The PDK used here is IHP SG13G2 with a modified .lib file: the timing, capacitance and power values were changed, while the .lef, .gds and wire RC files are unchanged. All results below are for the modified .lib, and differ from what the original PDK gives.

===== src/rtl/ahb_resp_mux_n.sv =====
// ahb_resp_mux_n: AHB-Lite slave-to-master response multiplexer with a built-in
// default slave. The decoder's select is registered in the address phase and
// steers hrdata/hready/hresp in the data phase. Active transfers to unmapped
// space get the two-cycle ERROR response from a small default-slave FSM.
// Optional build macro AHB_MUX_ONEHOT_CHK_EN adds a sticky sel_err flag. An
// active transfer with a multi-hot select sets it and is treated as unmapped.
module ahb_resp_mux_n #(
   parameter int NUM_SLAVES = 4,
   parameter int DATA_WIDTH = 32
) (
   input  logic                             hclk,
   input  logic                             hresetn,
   input  logic [NUM_SLAVES-1:0]            hsel,
   input  logic [1:0]                       htrans,
   input  logic [NUM_SLAVES*DATA_WIDTH-1:0] hrdata_s,
   input  logic [NUM_SLAVES-1:0]            hreadyout_s,
   input  logic [NUM_SLAVES-1:0]            hresp_s,
   output logic [DATA_WIDTH-1:0]            hrdata,
   output logic                             hready,
   output logic                             hresp,
`ifdef AHB_MUX_ONEHOT_CHK_EN
   output logic                             sel_err,
`endif
   output logic [NUM_SLAVES-1:0]            dp_sel
);

   typedef enum logic [1:0] {
      DS_IDLE = 2'd0,
      DS_ERR1 = 2'd1,
      DS_ERR2 = 2'd2
   } ds_state_t;

   ds_state_t             state;
   ds_state_t             state_nxt;
   logic                  capture;
   logic                  active;
   logic                  unmapped;
   logic [NUM_SLAVES-1:0] sel_load;
   logic                  unused_htrans0;

   // Only NONSEQ/SEQ matter; BUSY and IDLE are both "no transfer" here.
   assign active         = htrans[1];
   assign unused_htrans0 = htrans[0];

   // An address phase is accepted on every edge where the bus is ready.
   assign capture = hready;

`ifdef AHB_MUX_ONEHOT_CHK_EN
   logic multi_hot;

   // Clearing the lowest set bit leaves something only if two or more were set.
   assign multi_hot = active && ((hsel & (hsel - NUM_SLAVES'(1))) != '0);
   assign unmapped  = active && ((hsel == '0) || multi_hot);
   assign sel_load  = multi_hot ? '0 : hsel;
`else
   assign unmapped  = active && (hsel == '0);
   assign sel_load  = hsel;
`endif

   // State register: FSM, data-phase select and (optionally) the sticky error flag.
   // NOTE: sequential state uses non-blocking assignments so every register samples
   // pre-edge values, independent of block ordering.
   always_ff @(posedge hclk) begin
      if (!hresetn) begin
         state   <= DS_IDLE;
         dp_sel  <= '0;
`ifdef AHB_MUX_ONEHOT_CHK_EN
         sel_err <= 1'b0;
`endif
      end else begin
         state <= state_nxt;
         if (capture) begin
            dp_sel <= sel_load;
         end
`ifdef AHB_MUX_ONEHOT_CHK_EN
         if (capture && multi_hot) begin
            sel_err <= 1'b1;
         end
`endif
      end
   end

   // Default-slave next state: ERR1 -> ERR2 always, and ERR2 may chain straight
   // into ERR1 when the next captured transfer is unmapped as well.
   // NOTE: the default assignment first keeps every path assigned, so no latch is inferred.
   always_comb begin
      state_nxt = state;
      case (state)
         DS_IDLE: if (capture && unmapped) state_nxt = DS_ERR1;
         DS_ERR1: state_nxt = DS_ERR2;
         DS_ERR2: state_nxt = (capture && unmapped) ? DS_ERR1 : DS_IDLE;
         default: state_nxt = DS_IDLE;
      endcase
   end

   // Response routing from registered state and slave inputs only; the
   // descending loop lets the lowest-index set bit have the final say.
   always_comb begin
      hrdata = '0;
      hready = 1'b1;
      hresp  = 1'b0;
      if (state == DS_ERR1) begin
         hready = 1'b0;
         hresp  = 1'b1;
      end else if (state == DS_ERR2) begin
         hresp  = 1'b1;
      end else begin
         for (int i = NUM_SLAVES - 1; i >= 0; i--) begin
            if (dp_sel[i]) begin
               hrdata = hrdata_s[i*DATA_WIDTH +: DATA_WIDTH];
               hready = hreadyout_s[i];
               hresp  = hresp_s[i];
            end
         end
      end
   end

endmodule


===== config.mk =====
export PLATFORM = ihp-sg13g2
export DESIGN_NAME = ahb_resp_mux_n
export DESIGN_NICKNAME = d
export VERILOG_FILES = /design/src/rtl/ahb_resp_mux_n.sv
export SDC_FILE = /design/constraint.sdc
export NUM_CORES = 1
export LEC_CHECK = 0
export BUFFER_PORTS_ARGS = -buffer_cell sg13g2_buf_1
export CORE_MARGIN = 30
export CORE_UTILIZATION = 33
export DETAILED_ROUTE_END_ITERATION = 8
export GPL_TIMING_DRIVEN = 0
export LIB_FILES = /design/modified/sg13g2_stdcell_typ_1p20V_25C.lib
export PLACE_DENSITY = 0.85
export REMOVE_ABC_BUFFERS = 1
export SYNTH_ARGS = -nofsm -noshare
export SYNTH_HDL_FRONTEND = slang
export SYNTH_SLANG_ARGS = --single-unit

===== constraint.sdc =====
create_clock -name hclk -period 1.3 [get_ports hclk]
set_clock_uncertainty 0.1 [all_clocks]
set_input_delay 0.195 -clock hclk [delete_from_list [all_inputs] [get_ports hclk]]
set_output_delay 0.195 -clock hclk [all_outputs]
set_load 0.01 [all_outputs]

===== ihp-sg13g2_excerpts/config.mk =====
# From ihp-sg13g2/config.mk (excerpt)
# The design's config.mk overrides what is set with ?=.
export DONT_USE_CELLS += \
sg13g2_lgcp_1 \
sg13g2_sighold \
sg13g2_slgcp_1 \
sg13g2_dfrbp_2
export MIN_ROUTING_LAYER    ?= Metal2
export MAX_ROUTING_LAYER    ?= Metal5

===== ihp-sg13g2_excerpts/tech.lef =====
# From ihp-sg13g2/lef/sg13g2_tech.lef (excerpt)
LAYER Metal2
  TYPE ROUTING ;
  DIRECTION VERTICAL ;
  PITCH 0.48 ;
  WIDTH 0.20 ;
END Metal2
LAYER Metal3
  TYPE ROUTING ;
  DIRECTION HORIZONTAL ;
  PITCH 0.42 ;
  WIDTH 0.20 ;
END Metal3
LAYER Metal4
  TYPE ROUTING ;
  DIRECTION VERTICAL ;
  PITCH 0.48 ;
  WIDTH 0.20 ;
END Metal4
LAYER Metal5
  TYPE ROUTING ;
  DIRECTION HORIZONTAL ;
  PITCH 0.42 ;
  WIDTH 0.20 ;
END Metal5
# From ihp-sg13g2/lef/sg13g2_stdcell.lef (excerpt)
SITE CoreSite
  CLASS CORE ;
  SIZE 0.48 BY 3.78 ;
END CoreSite

===== ihp-sg13g2_excerpts/setRC.tcl =====
# From ihp-sg13g2/setRC.tcl (excerpt)
# Resistance in kohm and capacitance in pF, per um of wire. Final timing uses extracted values instead.
set_layer_rc -layer Metal2 -resistance 2.53519E-03 -capacitance 1.69121E-04
set_layer_rc -layer Metal3 -resistance 1.54329E-03 -capacitance 1.82832E-04
set_layer_rc -layer Metal4 -resistance 6.31424E-04 -capacitance 1.66454E-04
set_layer_rc -layer Metal5 -resistance 6.84051E-04 -capacitance 8.57431E-05
set_wire_rc -signal -resistance 2.07259E-03 -capacitance 1.73072E-04
set_wire_rc -clock -resistance 2.48603E-03 -capacitance 1.44812E-04

===== ihp-sg13g2_excerpts/modified/cells.lib =====
/* Modified .lib (not the original IHP SG13G2 values) */
/* An excerpt, not the whole library; the values are the modified ones that the flow read. Cells:
   for some kinds of gate, the type with the most instances after synthesis of the first run. Some
   cells of the worst setup path after layout of the first run are included. Delay tables are given
   for some arcs of that path, cut to the rows and columns near its slews and loads. Of an arc's
   conditions, only those that set its delay on the path are kept. The other tables are samples, cut
   to their first index points. Other cells, attributes and tables are omitted. */
/* /design/modified/sg13g2_stdcell_typ_1p20V_25C.lib (modified) */
library (sg13g2_stdcell_typ_1p20V_25C) {
  delay_model : table_lookup;
  capacitive_load_unit (1,pf);
  leakage_power_unit : "1pW";
  time_unit : "1ns";
  voltage_unit : "1V";
  input_threshold_pct_fall : 50;
  input_threshold_pct_rise : 50;
  nom_voltage : 1.2;
  output_threshold_pct_fall : 50;
  output_threshold_pct_rise : 50;
  slew_lower_threshold_pct_fall : 20;
  slew_lower_threshold_pct_rise : 20;
  slew_upper_threshold_pct_fall : 80;
  slew_upper_threshold_pct_rise : 80;
  power_lut_template (POWER_7x7ds1) {
    variable_1 : input_transition_time;
    variable_2 : total_output_net_capacitance;
  }
  lu_table_template (TIMING_DELAY_7x7ds1) {
    variable_1 : input_net_transition;
    variable_2 : total_output_net_capacitance;
  }
  power_lut_template (passive_POWER_7x1ds1) {
    variable_1 : input_transition_time;
  }
  cell (sg13g2_a22oi_1) {
    area : 10.8486;
    cell_leakage_power : 213.852;
    pin (Y) {
      direction : "output";
      function : "!((A1*A2)+(B1*B2))";
      timing () {
        related_pin : "B2";
        timing_sense : negative_unate;
        timing_type : combinational;
        when : "(A1 * !A2)";
        cell_fall (TIMING_DELAY_7x7ds1) {
          index_1 ("0.0186, 0.0966, 0.174");
          index_2 ("0.001, 0.0234");
          values ( \
            "0.038063, 0.141359", \
            "0.0658353, 0.187461", \
            "0.0815967, 0.22718" \
          );
        }
      }
      internal_power () {
        related_pin : "B2";
        rise_power (POWER_7x7ds1) {
          index_1 ("0.0186, 0.0966");
          index_2 ("0.001, 0.0234");
          values ( \
            "0.00216907, 0.00237389", \
            "0.0019471, 0.00218435" \
          );
        }
      }
    }
    pin (A1) {
      direction : "input";
      capacitance : 0.00363122;
    }
    pin (A2) {
      direction : "input";
      capacitance : 0.00362196;
    }
    pin (B1) {
      direction : "input";
      capacitance : 0.00355431;
    }
    pin (B2) {
      direction : "input";
      capacitance : 0.00352801;
    }
  }
  cell (sg13g2_and2_1) {
    area : 9.072;
    cell_leakage_power : 200.911;
    pin (X) {
      direction : "output";
      function : "(A*B)";
      timing () {
        related_pin : "A";
        timing_sense : positive_unate;
        timing_type : combinational;
        cell_rise (TIMING_DELAY_7x7ds1) {
          index_1 ("0.0186, 0.0966");
          index_2 ("0.001, 0.0234, 0.039");
          values ( \
            "0.0934795, 0.190466, 0.252087", \
            "0.138867, 0.237225, 0.29874" \
          );
        }
      }
    }
    pin (A) {
      direction : "input";
      capacitance : 0.00269511;
    }
    pin (B) {
      direction : "input";
      capacitance : 0.00268829;
    }
  }
  cell (sg13g2_buf_1) {
    area : 7.2576;
    cell_leakage_power : 164.372;
    pin (X) {
      direction : "output";
      function : "A";
    }
    pin (A) {
      direction : "input";
      capacitance : 0.00221812;
    }
  }
  cell (sg13g2_buf_8) {
    area : 23.5872;
    pin (X) {
      direction : "output";
      function : "A";
      timing () {
        related_pin : "A";
        timing_sense : positive_unate;
        timing_type : combinational;
        cell_rise (TIMING_DELAY_7x7ds1) {
          index_1 ("0.0186, 0.0966");
          index_2 ("0.001, 0.1872, 0.312");
          values ( \
            "0.0692793, 0.159602, 0.213997", \
            "0.116161, 0.207942, 0.262152" \
          );
        }
      }
    }
    pin (A) {
      direction : "input";
      capacitance : 0.00839446;
    }
  }
  cell (sg13g2_dfrbpq_1) {
    area : 48.9888;
    cell_leakage_power : 867.877;
    pin (Q) {
      direction : "output";
      function : "IQ";
    }
    pin (CLK) {
      direction : "input";
      capacitance : 0.00315744;
      internal_power () {
        rise_power (passive_POWER_7x1ds1) {
          index_1 ("0.0186, 0.0966, 0.174");
          values ( \
            "0.00938978, 0.00906142, 0.00908386" \
          );
        }
      }
    }
    pin (D) {
      direction : "input";
      capacitance : 0.00161837;
    }
    pin (RESET_B) {
      direction : "input";
      capacitance : 0.00579879;
    }
    ff (IQ,IQN) {
      clear : "RESET_B'";
      clocked_on : "CLK";
      next_state : "D";
    }
  }
  cell (sg13g2_dfrbpq_2) {
    area : 50.8032;
    pin (Q) {
      direction : "output";
      function : "IQ";
      timing () {
        related_pin : "CLK";
        timing_sense : non_unate;
        timing_type : rising_edge;
        cell_fall (TIMING_DELAY_7x7ds1) {
          index_1 ("0.0186, 0.0966");
          index_2 ("0.001, 0.0468");
          values ( \
            "0.23685, 0.32542", \
            "0.29021, 0.378677" \
          );
        }
      }
    }
    pin (CLK) {
      direction : "input";
      capacitance : 0.00316813;
    }
    pin (D) {
      direction : "input";
      capacitance : 0.00162254;
    }
    pin (RESET_B) {
      direction : "input";
      capacitance : 0.00584902;
    }
    ff (IQ,IQN) {
      clear : "RESET_B'";
      clocked_on : "CLK";
      next_state : "D";
    }
  }
  cell (sg13g2_inv_1) {
    area : 5.4432;
    cell_leakage_power : 141.757;
    pin (Y) {
      direction : "output";
      function : "!(A)";
      timing () {
        related_pin : "A";
        timing_sense : negative_unate;
        timing_type : combinational;
        cell_rise (TIMING_DELAY_7x7ds1) {
          index_1 ("0.0186, 0.0966");
          index_2 ("0.001, 0.0234");
          values ( \
            "0.0265285, 0.109517", \
            "0.0513851, 0.164319" \
          );
        }
      }
    }
    pin (A) {
      direction : "input";
      capacitance : 0.00252336;
    }
  }
  cell (sg13g2_mux2_1) {
    area : 18.144;
    cell_leakage_power : 335.021;
    pin (X) {
      direction : "output";
      function : "(!S*A0)+(S*A1)";
      timing () {
        related_pin : "A0";
        timing_sense : positive_unate;
        timing_type : combinational;
        cell_rise (TIMING_DELAY_7x7ds1) {
          index_1 ("0.0186, 0.0966");
          index_2 ("0.001, 0.0234, 0.039");
          values ( \
            "0.0816506, 0.154637, 0.200513", \
            "0.118354, 0.191684, 0.23766" \
          );
        }
      }
    }
    pin (A0) {
      direction : "input";
      capacitance : 0.00339227;
    }
    pin (A1) {
      direction : "input";
      capacitance : 0.00351922;
    }
    pin (S) {
      direction : "input";
      capacitance : 0.00616138;
    }
  }
  cell (sg13g2_nand2_1) {
    area : 7.2576;
    cell_leakage_power : 89.3702;
    pin (Y) {
      direction : "output";
      function : "!(A*B)";
      timing () {
        related_pin : "A";
        timing_sense : negative_unate;
        timing_type : combinational;
        cell_rise (TIMING_DELAY_7x7ds1) {
          index_1 ("0.0186, 0.0966, 0.174");
          index_2 ("0.001, 0.0234");
          values ( \
            "0.0245354, 0.0938091", \
            "0.047202, 0.139874", \
            "0.0585136, 0.176373" \
          );
        }
      }
    }
    pin (A) {
      direction : "input";
      capacitance : 0.00300137;
    }
    pin (B) {
      direction : "input";
      capacitance : 0.00309724;
    }
  }
  cell (sg13g2_nor2b_2) {
    area : 12.7008;
    cell_leakage_power : 367.972;
    pin (Y) {
      direction : "output";
      function : "!(A+!B_N)";
      timing () {
        related_pin : "A";
        timing_sense : negative_unate;
        timing_type : combinational;
        cell_rise (TIMING_DELAY_7x7ds1) {
          index_1 ("0.0186, 0.0966, 0.174");
          index_2 ("0.001, 0.0468, 0.078");
          values ( \
            "0.0344085, 0.186948, 0.287943", \
            "0.0574619, 0.226512, 0.327664", \
            "0.0691076, 0.264121, 0.366715" \
          );
        }
      }
    }
    pin (A) {
      direction : "input";
      capacitance : 0.0068627;
    }
    pin (B_N) {
      direction : "input";
      capacitance : 0.00324337;
    }
  }
  cell (sg13g2_o21ai_1) {
    area : 9.072;
    cell_leakage_power : 296.338;
    pin (Y) {
      direction : "output";
      function : "!((A1+A2)*B1)";
      timing () {
        related_pin : "A2";
        timing_sense : negative_unate;
        timing_type : combinational;
        cell_rise (TIMING_DELAY_7x7ds1) {
          index_1 ("0.0186, 0.0966, 0.174");
          index_2 ("0.001, 0.0234, 0.039");
          values ( \
            "0.0456174, 0.168764, 0.252514", \
            "0.06856, 0.196554, 0.280578", \
            "0.0846628, 0.2237, 0.308066" \
          );
        }
      }
      internal_power () {
        related_pin : "B1";
        rise_power (POWER_7x7ds1) {
          index_1 ("0.0186, 0.0966, 0.174");
          index_2 ("0.001, 0.0234");
          values ( \
            "0.000949377, 0.00123727", \
            "0.000863401, 0.00110496", \
            "0.000946523, 0.00102387" \
          );
        }
      }
    }
    pin (A1) {
      direction : "input";
      capacitance : 0.00306811;
    }
    pin (A2) {
      direction : "input";
      capacitance : 0.00303995;
    }
    pin (B1) {
      direction : "input";
      capacitance : 0.00292076;
    }
  }
  cell (sg13g2_tiehi) {
    area : 7.2576;
    cell_leakage_power : 128.326;
    pin (L_HI) {
      direction : "output";
      function : "1";
    }
  }
  cell (sg13g2_xnor2_1) {
    area : 14.5152;
    cell_leakage_power : 210.348;
    pin (Y) {
      direction : "output";
      function : "!(A^B)";
      timing () {
        related_pin : "A";
        timing_sense : non_unate;
        timing_type : combinational;
        cell_rise (TIMING_DELAY_7x7ds1) {
          index_1 ("0.0186, 0.0966");
          index_2 ("0.001, 0.0234");
          values ( \
            "0.0674512, 0.231155", \
            "0.101603, 0.271043" \
          );
        }
      }
    }
    pin (A) {
      direction : "input";
      capacitance : 0.00528448;
    }
    pin (B) {
      direction : "input";
      capacitance : 0.00478301;
    }
  }
}

Results with the modified .lib:
# Use of the excerpt's cells after synthesis of the first run
synth_cell_usage:
  columns: ["lib_cell", "n", "area_um2"]
  rows:
  - ["a22oi_1", 66, 716.0]
  - ["inv_1", 36, 196.0]
  - ["nand2_1", 34, 246.8]
  - ["o21ai_1", 33, 299.4]
  - ["and2_1", 10, 90.7]
  - ["buf_1", 10, 72.6]
  - ["dfrbpq_1", 6, 293.9]
  - ["mux2_1", 4, 72.6]
  - ["nor2b_2", 2, 25.4]
  - ["buf_8", 1, 23.6]
  - ["xnor2_1", 1, 14.5]
  - ["tiehi", 1, 7.3]
  - ["types not in the excerpt (10)", 25, 264.9]
  - ["all cells", 229, 2323.6]

# Slew, load and delay along the final worst setup path of the first run
# With extracted wires. A load is pins plus wire; the timer also models wire resistance, so a delay can differ from the table's value at that load.
layout_path_start:
  path_type: "reg2out"
  launch_clock_arrival_ns: 0.1998
layout_arcs:
  columns: ["lib_cell", "pins", "edge_in_out", "wire_delay_in_ns", "in_slew_ns", "output_load_pF", "cell_delay_ns", "out_arrival_ns"]
  rows:
  - ["dfrbpq_2", "CLK -> Q", "rise -> fall", 0.0000, 0.0376, 0.0148, 0.2764, 0.4762]
  - ["buf_8", "A -> X", "fall -> fall", 0.0002, 0.0506, 0.0129, 0.1023, 0.5787]
  - ["nor2b_2", "A -> Y", "fall -> rise", 0.0002, 0.0266, 0.0121, 0.0742, 0.6531]
  - ["buf_8", "A -> X", "rise -> rise", 0.0001, 0.0745, 0.0612, 0.1315, 0.7847]
  - ["buf_16", "A -> X", "rise -> rise", 0.0025, 0.0549, 0.0284, 0.0979, 0.8850]
  - ["buf_16", "A -> X", "rise -> rise", 0.0002, 0.0280, 0.0484, 0.0862, 0.9715]
  - ["a22oi_1", "B2 -> Y", "rise -> fall", 0.0017, 0.0320, 0.0078, 0.0749, 1.0481]
  - ["o21ai_1", "A2 -> Y", "fall -> rise", 0.0001, 0.0784, 0.0096, 0.1117, 1.1599]
  - ["a22oi_1", "B1 -> Y", "rise -> fall", 0.0002, 0.1017, 0.0031, 0.0836, 1.2436]
  - ["inv_1", "A -> Y", "fall -> rise", 0.0000, 0.0579, 0.0036, 0.0506, 1.2942]
  - ["buf_2", "A -> X", "rise -> rise", 0.0000, 0.0390, 0.0172, 0.1123, 1.4066]
layout_capture:
  arrival_time_ns: 1.4069
  required_time_ns: 1.0050
  setup_slack_ns: -0.4019

Results with the modified .lib:
==> results.md, run 1 <==
- Leading area contributor after synthesis: a22oi_1
- Critical Path Fanout Max: 8
- Post-route DRC violation count: 0
- Initial antenna violation count: 0
- Wire length on Metal4: 653 um
- Max Freq: 0.5876 GHz
- GR Util All Layers: 8.398%
- Htree depth: 1
- FF+latch area: 303.0 um^2
- Post-Synthesis Cells: 229
- Clock Latency Late Sink: 0.20 ns
- Crit-path max cell delay: 0.28 ns
- Die X: 144.0 um
- Yosys warns: 1
- Post-layout worst setup margin: -0.4019 ns
- CTS Buffer Depth: 2
- Metal3 wire length: 6.241 mm
- Crit-path slowest cell: dfrbpq_2
- Max Cap Viol: 0
- Final setup vio count: 39
- ANT nets after route: 0
- DIE AREA: 0.02072 mm^2
- Synth cell count leaders: a22oi_1 (66), inv_1 (36), nand2_1 (34), o21ai_1 (33)
- TAP cells: 0
- DIE HEIGHT: 144.0 um
- Netlist Area Pre-Place: 0.002326 mm^2
- Root buffer cell: buf_4
- Synth area leaders: a22oi_1 (31%), o21ai_1 (13%), dfrbpq_1 (13%)
- Final Hold Viols: 0
- Status: finished, violations left
- Vias in the first global route: 2331
- CP arrival: 1.41 ns
- GRT overflow: 0
- Slew Limit Fails: 0
- Hold crit path type: in2reg
- Critical path, cell by cell: buf_8, nor2b_2, buf_8, buf_16, buf_16, a22oi_1, o21ai_1, a22oi_1, inv_1, buf_2
- Hold WS: 0.1692 ns
- FILL cells: 373
- Routability cong.: 0.6429
- Setup CP Type: reg2out
- Crit start category: register
- Port Buffers: 180
- Ys flop type: dfrbpq_1
- Least-Margin Pin Slew: 0.2466 ns
- Core Rows: 22
- Clk slew on worst S/H paths: 0.04 ns
- Global-route wire length before repair: 18.37 mm
- Drt first pass iters: 4
- Vias/cell: 5.525
- RSZ-0062 raised after global routing: yes
- Worst slew margin: 90.16%
- Most frequent cell after synthesis: a22oi_1
- Routed wire length: 13.94 mm
- Nets: 592
- #FFs+latches synth: 6
- I/O pin count: 182
- Power Density: 331.7 mW/mm^2
- TritonCTS clock tree: done
- Violated checks: setup timing
- Yosys Chip Area: 0.002324 mm^2
- Req. time, crit path: 1.00 ns
- Post-synth top area share: 30.82%
- CP endpoint kind: output pin
- Core box area: 0.006946 mm^2
- Wirelength per Cell: 31.25 um
- Final Cycle Share: 130.9%
- CTS Sinks: 6
- Dpl hpwl: 11.77 mm
- Post-synth cell types: 22
- WL Metal2: 7.040 mm
- Antenna Diode Count: 0
- Setup TNS: -13.11 ns
- DR vias: 2464
- Max-fanout violation count: 0
- Leakage: 356.0 nW
- Maximum VDD drop: 4646 uV
- CTS Buf Count: 3
- Sequential area share after synthesis: 12.65%
- 1st-iter DRT viols: 199
- Area Overhead vs Synth: 103.0%
- Avg Inst Size Synth: 10.16 um^2
- Largest net degree at the start of global routing: 9
- Multi-input logic area: 0.001580 mm^2
- Starting Density: 33.49%
- Min cycle time layout: 1.702 ns
- Share of post-route cells with drive strength above 1: 19.96%
-- worst max-delay path, delay by kind of cell, from the launching register on --
family	cells	cell delay, ns
DFF	1	0.28
and+or+nand+nor	1	0.07
buffers and inverters	6	0.58
AOI/OAI and AO/OA	3	0.26
-- stage by stage --
step	instances	area, um^2	power, mW	util (%)	setup slack [ns]
after floorplan	209	2112	0.6795	-	-1.133
after global placement	389	3418	1.004	49.22	-1.744
after detailed placement	424	3672	1.066	52.87	-0.8459
after CTS	443	4365	1.426	62.85	-0.3760
after global routing	446	4721	1.672	67.97	-0.5025
final	446	4721	1.566	67.97	-0.4019
-- state kept, by name, summed over array words and instances (netlist names) --
signal,flops
dp_sel,4
state,2
-- path summary, 6_finish.rpt --
kind / from / endpoint / slack (ns) / depth (start not counted)
min: hsel[1] / state[0] / 0.17 / 3
max: dp_sel[2] / hrdata[20] / -0.40 / 10
min reg2reg: dp_sel[3] / dp_sel[3] / 0.45 / 2
max reg2reg: dp_sel[2] / dp_sel[0] / -0.33 / 9
-- final cells by class --
type / count / share of cell area (%)
multi-input cells: 161 / 33.47
repair buffers: 234 / 54.11
flip-flops and latches: 6 / 6.418
inverters: 36 / 4.151
clock buffers: 3 / 0.9224
tie cells: 6 / 0.9224
-- routing by layer --
metal	global-route usage (%)	part of all wire, %	up-vias
Metal5	0	0	-
Metal4	0	4.7	0
Metal3	13.31	45	121
Metal2	21.19	51	1091
Metal1	-	-	1252
-- cell usage in the layout, fill, tap and decap left out --
master | synthesis | routed
a221oi_1 | 2 | 2
nor3_1 | 2 | 2
mux2_1 | 4 | 4
dfrbpq_1 | 6 | 1
xnor2_1 | 1 | 1
buf_4 | 5 | 5
and2_1 | 10 | 9
nor2b_1 | 1 | 1
nor4_1 | 1 | 1
and2_2 | 0 | 1
nand2b_1 | 2 | 2
buf_1 | 10 | 156
o21ai_1 | 33 | 33
buf_8 | 1 | 26
nor2_1 | 1 | 1
buf_16 | 0 | 9
nand3_1 | 1 | 1
nand2_1 | 34 | 34
buf_2 | 9 | 41
dfrbpq_2 | 0 | 5
tiehi | 1 | 6
a22oi_1 | 66 | 66
nor2b_2 | 2 | 2
inv_1 | 36 | 36
a21oi_1 | 1 | 1
-- cell families (layout without fill, tap and decap cells) --
| logic type | Yosys count | after routing | share of synthesized area (%) |
|---|---|---|---|
| multiplexers | 4 | 4 | 3.123 |
| XOR/XNOR | 1 | 1 | 0.6247 |
| other | 1 | 6 | 0.3123 |
| AND/OR/NAND/NOR | 54 | 54 | 18.74 |
| AO/OA/AOI/OAI | 102 | 102 | 45.34 |
| buffers and inverters | 61 | 273 | 19.21 |
| flip-flops | 6 | 6 | 12.65 |
-- power breakdown --
group | switching, mW | internal [mW]
logic | 0.629 | 0.581
registers | 0.0125 | 0.235
clock network | 0.0423 | 0.0662
total | 0.683 | 0.882
-- repair_timing --
action / 4_1_cts / 5_1_grt
pin swaps: 35 / 35
endpoints found under the setup margin: 41 / 41
hold buffers: 0 / 0
setup buffers: 17 / 4
gates resized for setup: 112 / 28
cloned: 0 / 0
Note: power is estimated with default switching activity, not from simulation.
==> inputs of run 2 (changes only) <==
Settings changed: ABC_AREA set to 1, CORE_ASPECT_RATIO set to 0.9, CORE_UTILIZATION 33 to 34, PLACE_DENSITY 0.85 to 0.83.
Results with the modified .lib:
==> run 2 against run 1 <==
  * The flow still finishes with violations (setup timing)
  * Design area is 0.50% higher
  * Highest routed layer unchanged
  * Worst hold slack lost 0.067 ns
  * Area after synthesis up 12%
  * Non-clock buffer count stayed put
  * Worst setup slack improved by 0.069 ns
  * Sequential cell count unchanged
  * First-iteration DRC count grew 19%
  * Maximum frequency rose by 4.2%
  * Die area up 5.2%
  * Via count is 9.6% higher
  * Global-route usage is 0.064 points higher
  * Sequential share of layout area fell by 0.070 points
==> results.md, run 2 <==
- TritonCTS clock tree: done
- Metal4 usage: 0.5105% (+0.51 points)
- CP startpoint: dp_sel[2]
- Netlist Area Pre-Place: 0.002607 mm^2 (+12%)
- Fin area: 0.004745 mm^2 (+0.50%)
- Max Cap Viol: 0 (unchanged)
- Global-route wire length before repair: 19.92 mm (+8.4%)
- Slew Limit Fails: 0 (unchanged)
- DIE HEIGHT: 143.1 um (-0.61%)
- Yosys warns: 1 (unchanged)
- DIE AREA: 0.02179 mm^2 (+5.2%)
- R2r startpoint: dp_sel[2]
- Share of post-route cells with drive strength above 1: 21.49% (+1.5 points)
- Drt first pass iters: 4 (unchanged)
- Clk slew on worst S/H paths: 0.04 ns (about the same)
- Dpl hpwl: 12.63 mm (+7.3%)
- Routability cong.: 0.6335 (-1.5%)
- RSZ-0062 raised after global routing: yes
- FF+latch area: 301.2 um^2 (-0.60%)
- Area Overhead vs Synth: 81.98%
- Vias in the first global route: 2547 (+9.3%)
- Hold crit path type: in2reg
- Core box area: 0.007278 mm^2 (+4.8%)
- #FFs+latches synth: 6 (unchanged)
- CP arrival: 1.34 ns (-0.07 ns)
- Antenna Diode Count: 0 (unchanged)
- FILL cells: 419 (+12%)
- Clock Latency Late Sink: 0.20 ns (about the same)
- Crit start category: register
- Post-route DRC violation count: 0 (unchanged)
- TAP cells: 0 (unchanged)
- Least-Margin Pin Slew: 0.2353 ns (-0.01130 ns)
- Most frequent cell after synthesis: o21ai_1
- Maximum VDD drop: 7175 uV (+54%)
- CTS Sinks: 6 (unchanged)
- Setup TNS: -10.50 ns (+2.613 ns)
- Most flop-heavy register: dp_sel
- Core Rows: 21 (-4.5%)
- GR Util All Layers: 8.462% (+0.064 points)
- Metal2 Usage GRT: 21.36% (+0.16 points)
- Nets: 630 (+6.4%)
- Post-Synthesis Cells: 267 (+17%)
- Leakage: 378.7 nW (+6.4%)
- ANT nets after route: 0 (unchanged)
- Port Buffers: 180 (unchanged)
- Reg2reg end: dp_sel[0]
- Max reg flops: 4 (unchanged)
- Power Density: 554.4 mW/mm^2 (+67%)
- Avg Inst Size Synth: 9.765 um^2 (-3.9%)
- Final Power: 2.630 mW (+68%)
- Initial antenna violation count: 0 (unchanged)
- Min cycle time layout: 1.633 ns (-0.06899 ns)
- Worst slew margin: 90.62% (+0.45 points)
- R2R depth: 10 (+1)
- Post-layout worst setup margin: -0.3329 ns (+0.06899 ns)
- Critical Path Fanout Max: 8 (unchanged)
- Leading area contributor after synthesis: o21ai_1
- Largest net degree at the start of global routing: 9 (unchanged)
- Metal3 wire length: 6.464 mm (+3.6%)
- Wirelength per Cell: 30.39 um (-2.8%)
- Area after DPL: 0.003935 mm^2 (+7.2%)
- Htree depth: 1 (unchanged)
- Starting Density: 35.83% (+2.3 points)
- I/O pin count: 182 (unchanged)
- DR vias: 2700 (+9.6%)
- Ys flop type: dfrbpq_1
- Post-synth cell types: 22 (unchanged)
- Max-fanout violation count: 0 (unchanged)
- WL Metal2: 7.512 mm (+6.7%)
- Max Freq: 0.6124 GHz (+4.2%)
- Largest registers: dp_sel: 4 flops, state: 2 flops
- CTS Buffer Depth: 2 (unchanged)
- GRT overflow: 0 (unchanged)
- Crit path to: hrdata[17]
- Metal3 GRT Util: 13.14% (-0.16 points)
- Final setup vio count: 39 (unchanged)
- FF-to-FF setup slack: -0.21 ns (+0.12 ns)
- Synth cell count leaders: o21ai_1 (74), nand2_1 (67), a21oi_1 (39), nand3_1 (32), buf_1 (12)
- Most common cell after layout, fill and taps aside: buf_1
- Final Cycle Share: 125.6% (-5.3 points)
- Post-synth top area share: 25.75% (-5.1 points)
- Routed wire length: 14.71 mm (+5.5%)
- Sequential area share after synthesis: 11.27% (-1.4 points)
- Die X: 152.3 um (+5.8%)
- Final Hold Viols: 0 (unchanged)
- Multi-input logic area: 0.002016 mm^2 (+28%)
- 1st-iter DRT viols: 237 (+19%)
- Vias/cell: 5.579 (+0.97%)
- CP endpoint kind: output pin
- Synth area leaders: o21ai_1 (26%), nand2_1 (19%), a21oi_1 (14%)
- Req. time, crit path: 1.00 ns (about the same)
- Violated checks: setup timing
- Setup CP Type: reg2out
- Wire length on Metal4: 730 um (+12%)
- Status: finished, violations left
- Commonest cells after routing, fill and taps aside: buf_1 (161), o21ai_1 (74), nand2_1 (56), buf_2 (43), a21oi_1 (34)
- Root buffer cell: buf_4
- Gr busiest metal: Metal2
- CTS Buf Count: 3 (unchanged)
## run 2: cell count changes after synthesis, sizes merged, moves of 28 or more
cell / previous run / this run
a21oi: 1 / 39
a22oi: 66 / 0
inv: 36 / 8
nand2: 34 / 68
nand3: 1 / 32
o21ai: 33 / 74
## run 2: cell type report
cell class	count	share of cell area (%)
clock buffers	3	0.9178
inverters	8	1.530
multi-input cells	227	42.49
flip-flops and latches	6	6.348
tie cells	6	0.9178
repair buffers	234	47.80
## run 2: what timing repair did
item / 4_1_cts / 5_1_grt
hold buffers: 0 / 0
setup endpoints to repair: 39 / 40
setup buffers: 14 / 3
gates resized for setup: 117 / 30
endpoints found under the hold margin: 0 / 0
pin swaps: 3 / 3
## run 2: per-stage QoR
stage / util, % / cells / hold slack [ns] / setup slack [ns]
3_5_place_dp: 54.08 / 468 / 0.2900 / -0.8670
4_1_cts: 62.58 / 481 / 0.07558 / -0.3372
6_report: 65.20 / 484 / 0.1019 / -0.3329
2_1_floorplan: - / 247 / 0.1737 / -0.3740
3_3_place_gp: 49.99 / 427 / 0.2973 / -1.004
5_1_grt: 65.20 / 484 / 0.1150 / -0.4255
## run 2: per-layer routing
layer | up-vias | share of wire [%]
Metal1 | 1358 | -
Metal2 | 1215 | 51
Metal3 | 127 | 44
Metal4 | 0 | 5.0
Metal5 | - | 0
## run 2: cell families after synthesis
family	synth area share, %
DFF	11.27
AOI/OAI and AO/OA	39.32
other	0.2784
and+or+nand+nor	35.07
buffers and inverters	14.06
## run 2: how the worst min path moves through the flow
stage	depth (start not counted)	slack, ns	to	from
finish	2	0.10	state[0]	hsel[2]
global route	2	0.12	state[0]	hsel[2]
CTS	2	0.08	state[0]	hsel[2]
detailed placement	2	0.29	state[0]	hsel[2]
global placement	2	0.30	state[0]	hsel[2]
floorplan	1	0.17	state[0]	hsel[2]
## run 2: critical path, stage by stage, from the launching register on
cell,delay [ns]
dfrbpq_2,0.27
buf_8,0.11
inv_4,0.03
nand2_2,0.09
inv_8,0.07
buf_16,0.10
buf_16,0.09
nand2_2,0.04
nand3_1,0.04
o21ai_1,0.04
a21oi_1,0.09
buf_2,0.14
## run 2: where the power goes
part,internal (mW),switching (mW)
Combinational,0.885,1.35
Clock,0.0663,0.0434
Sequential,0.263,0.0260
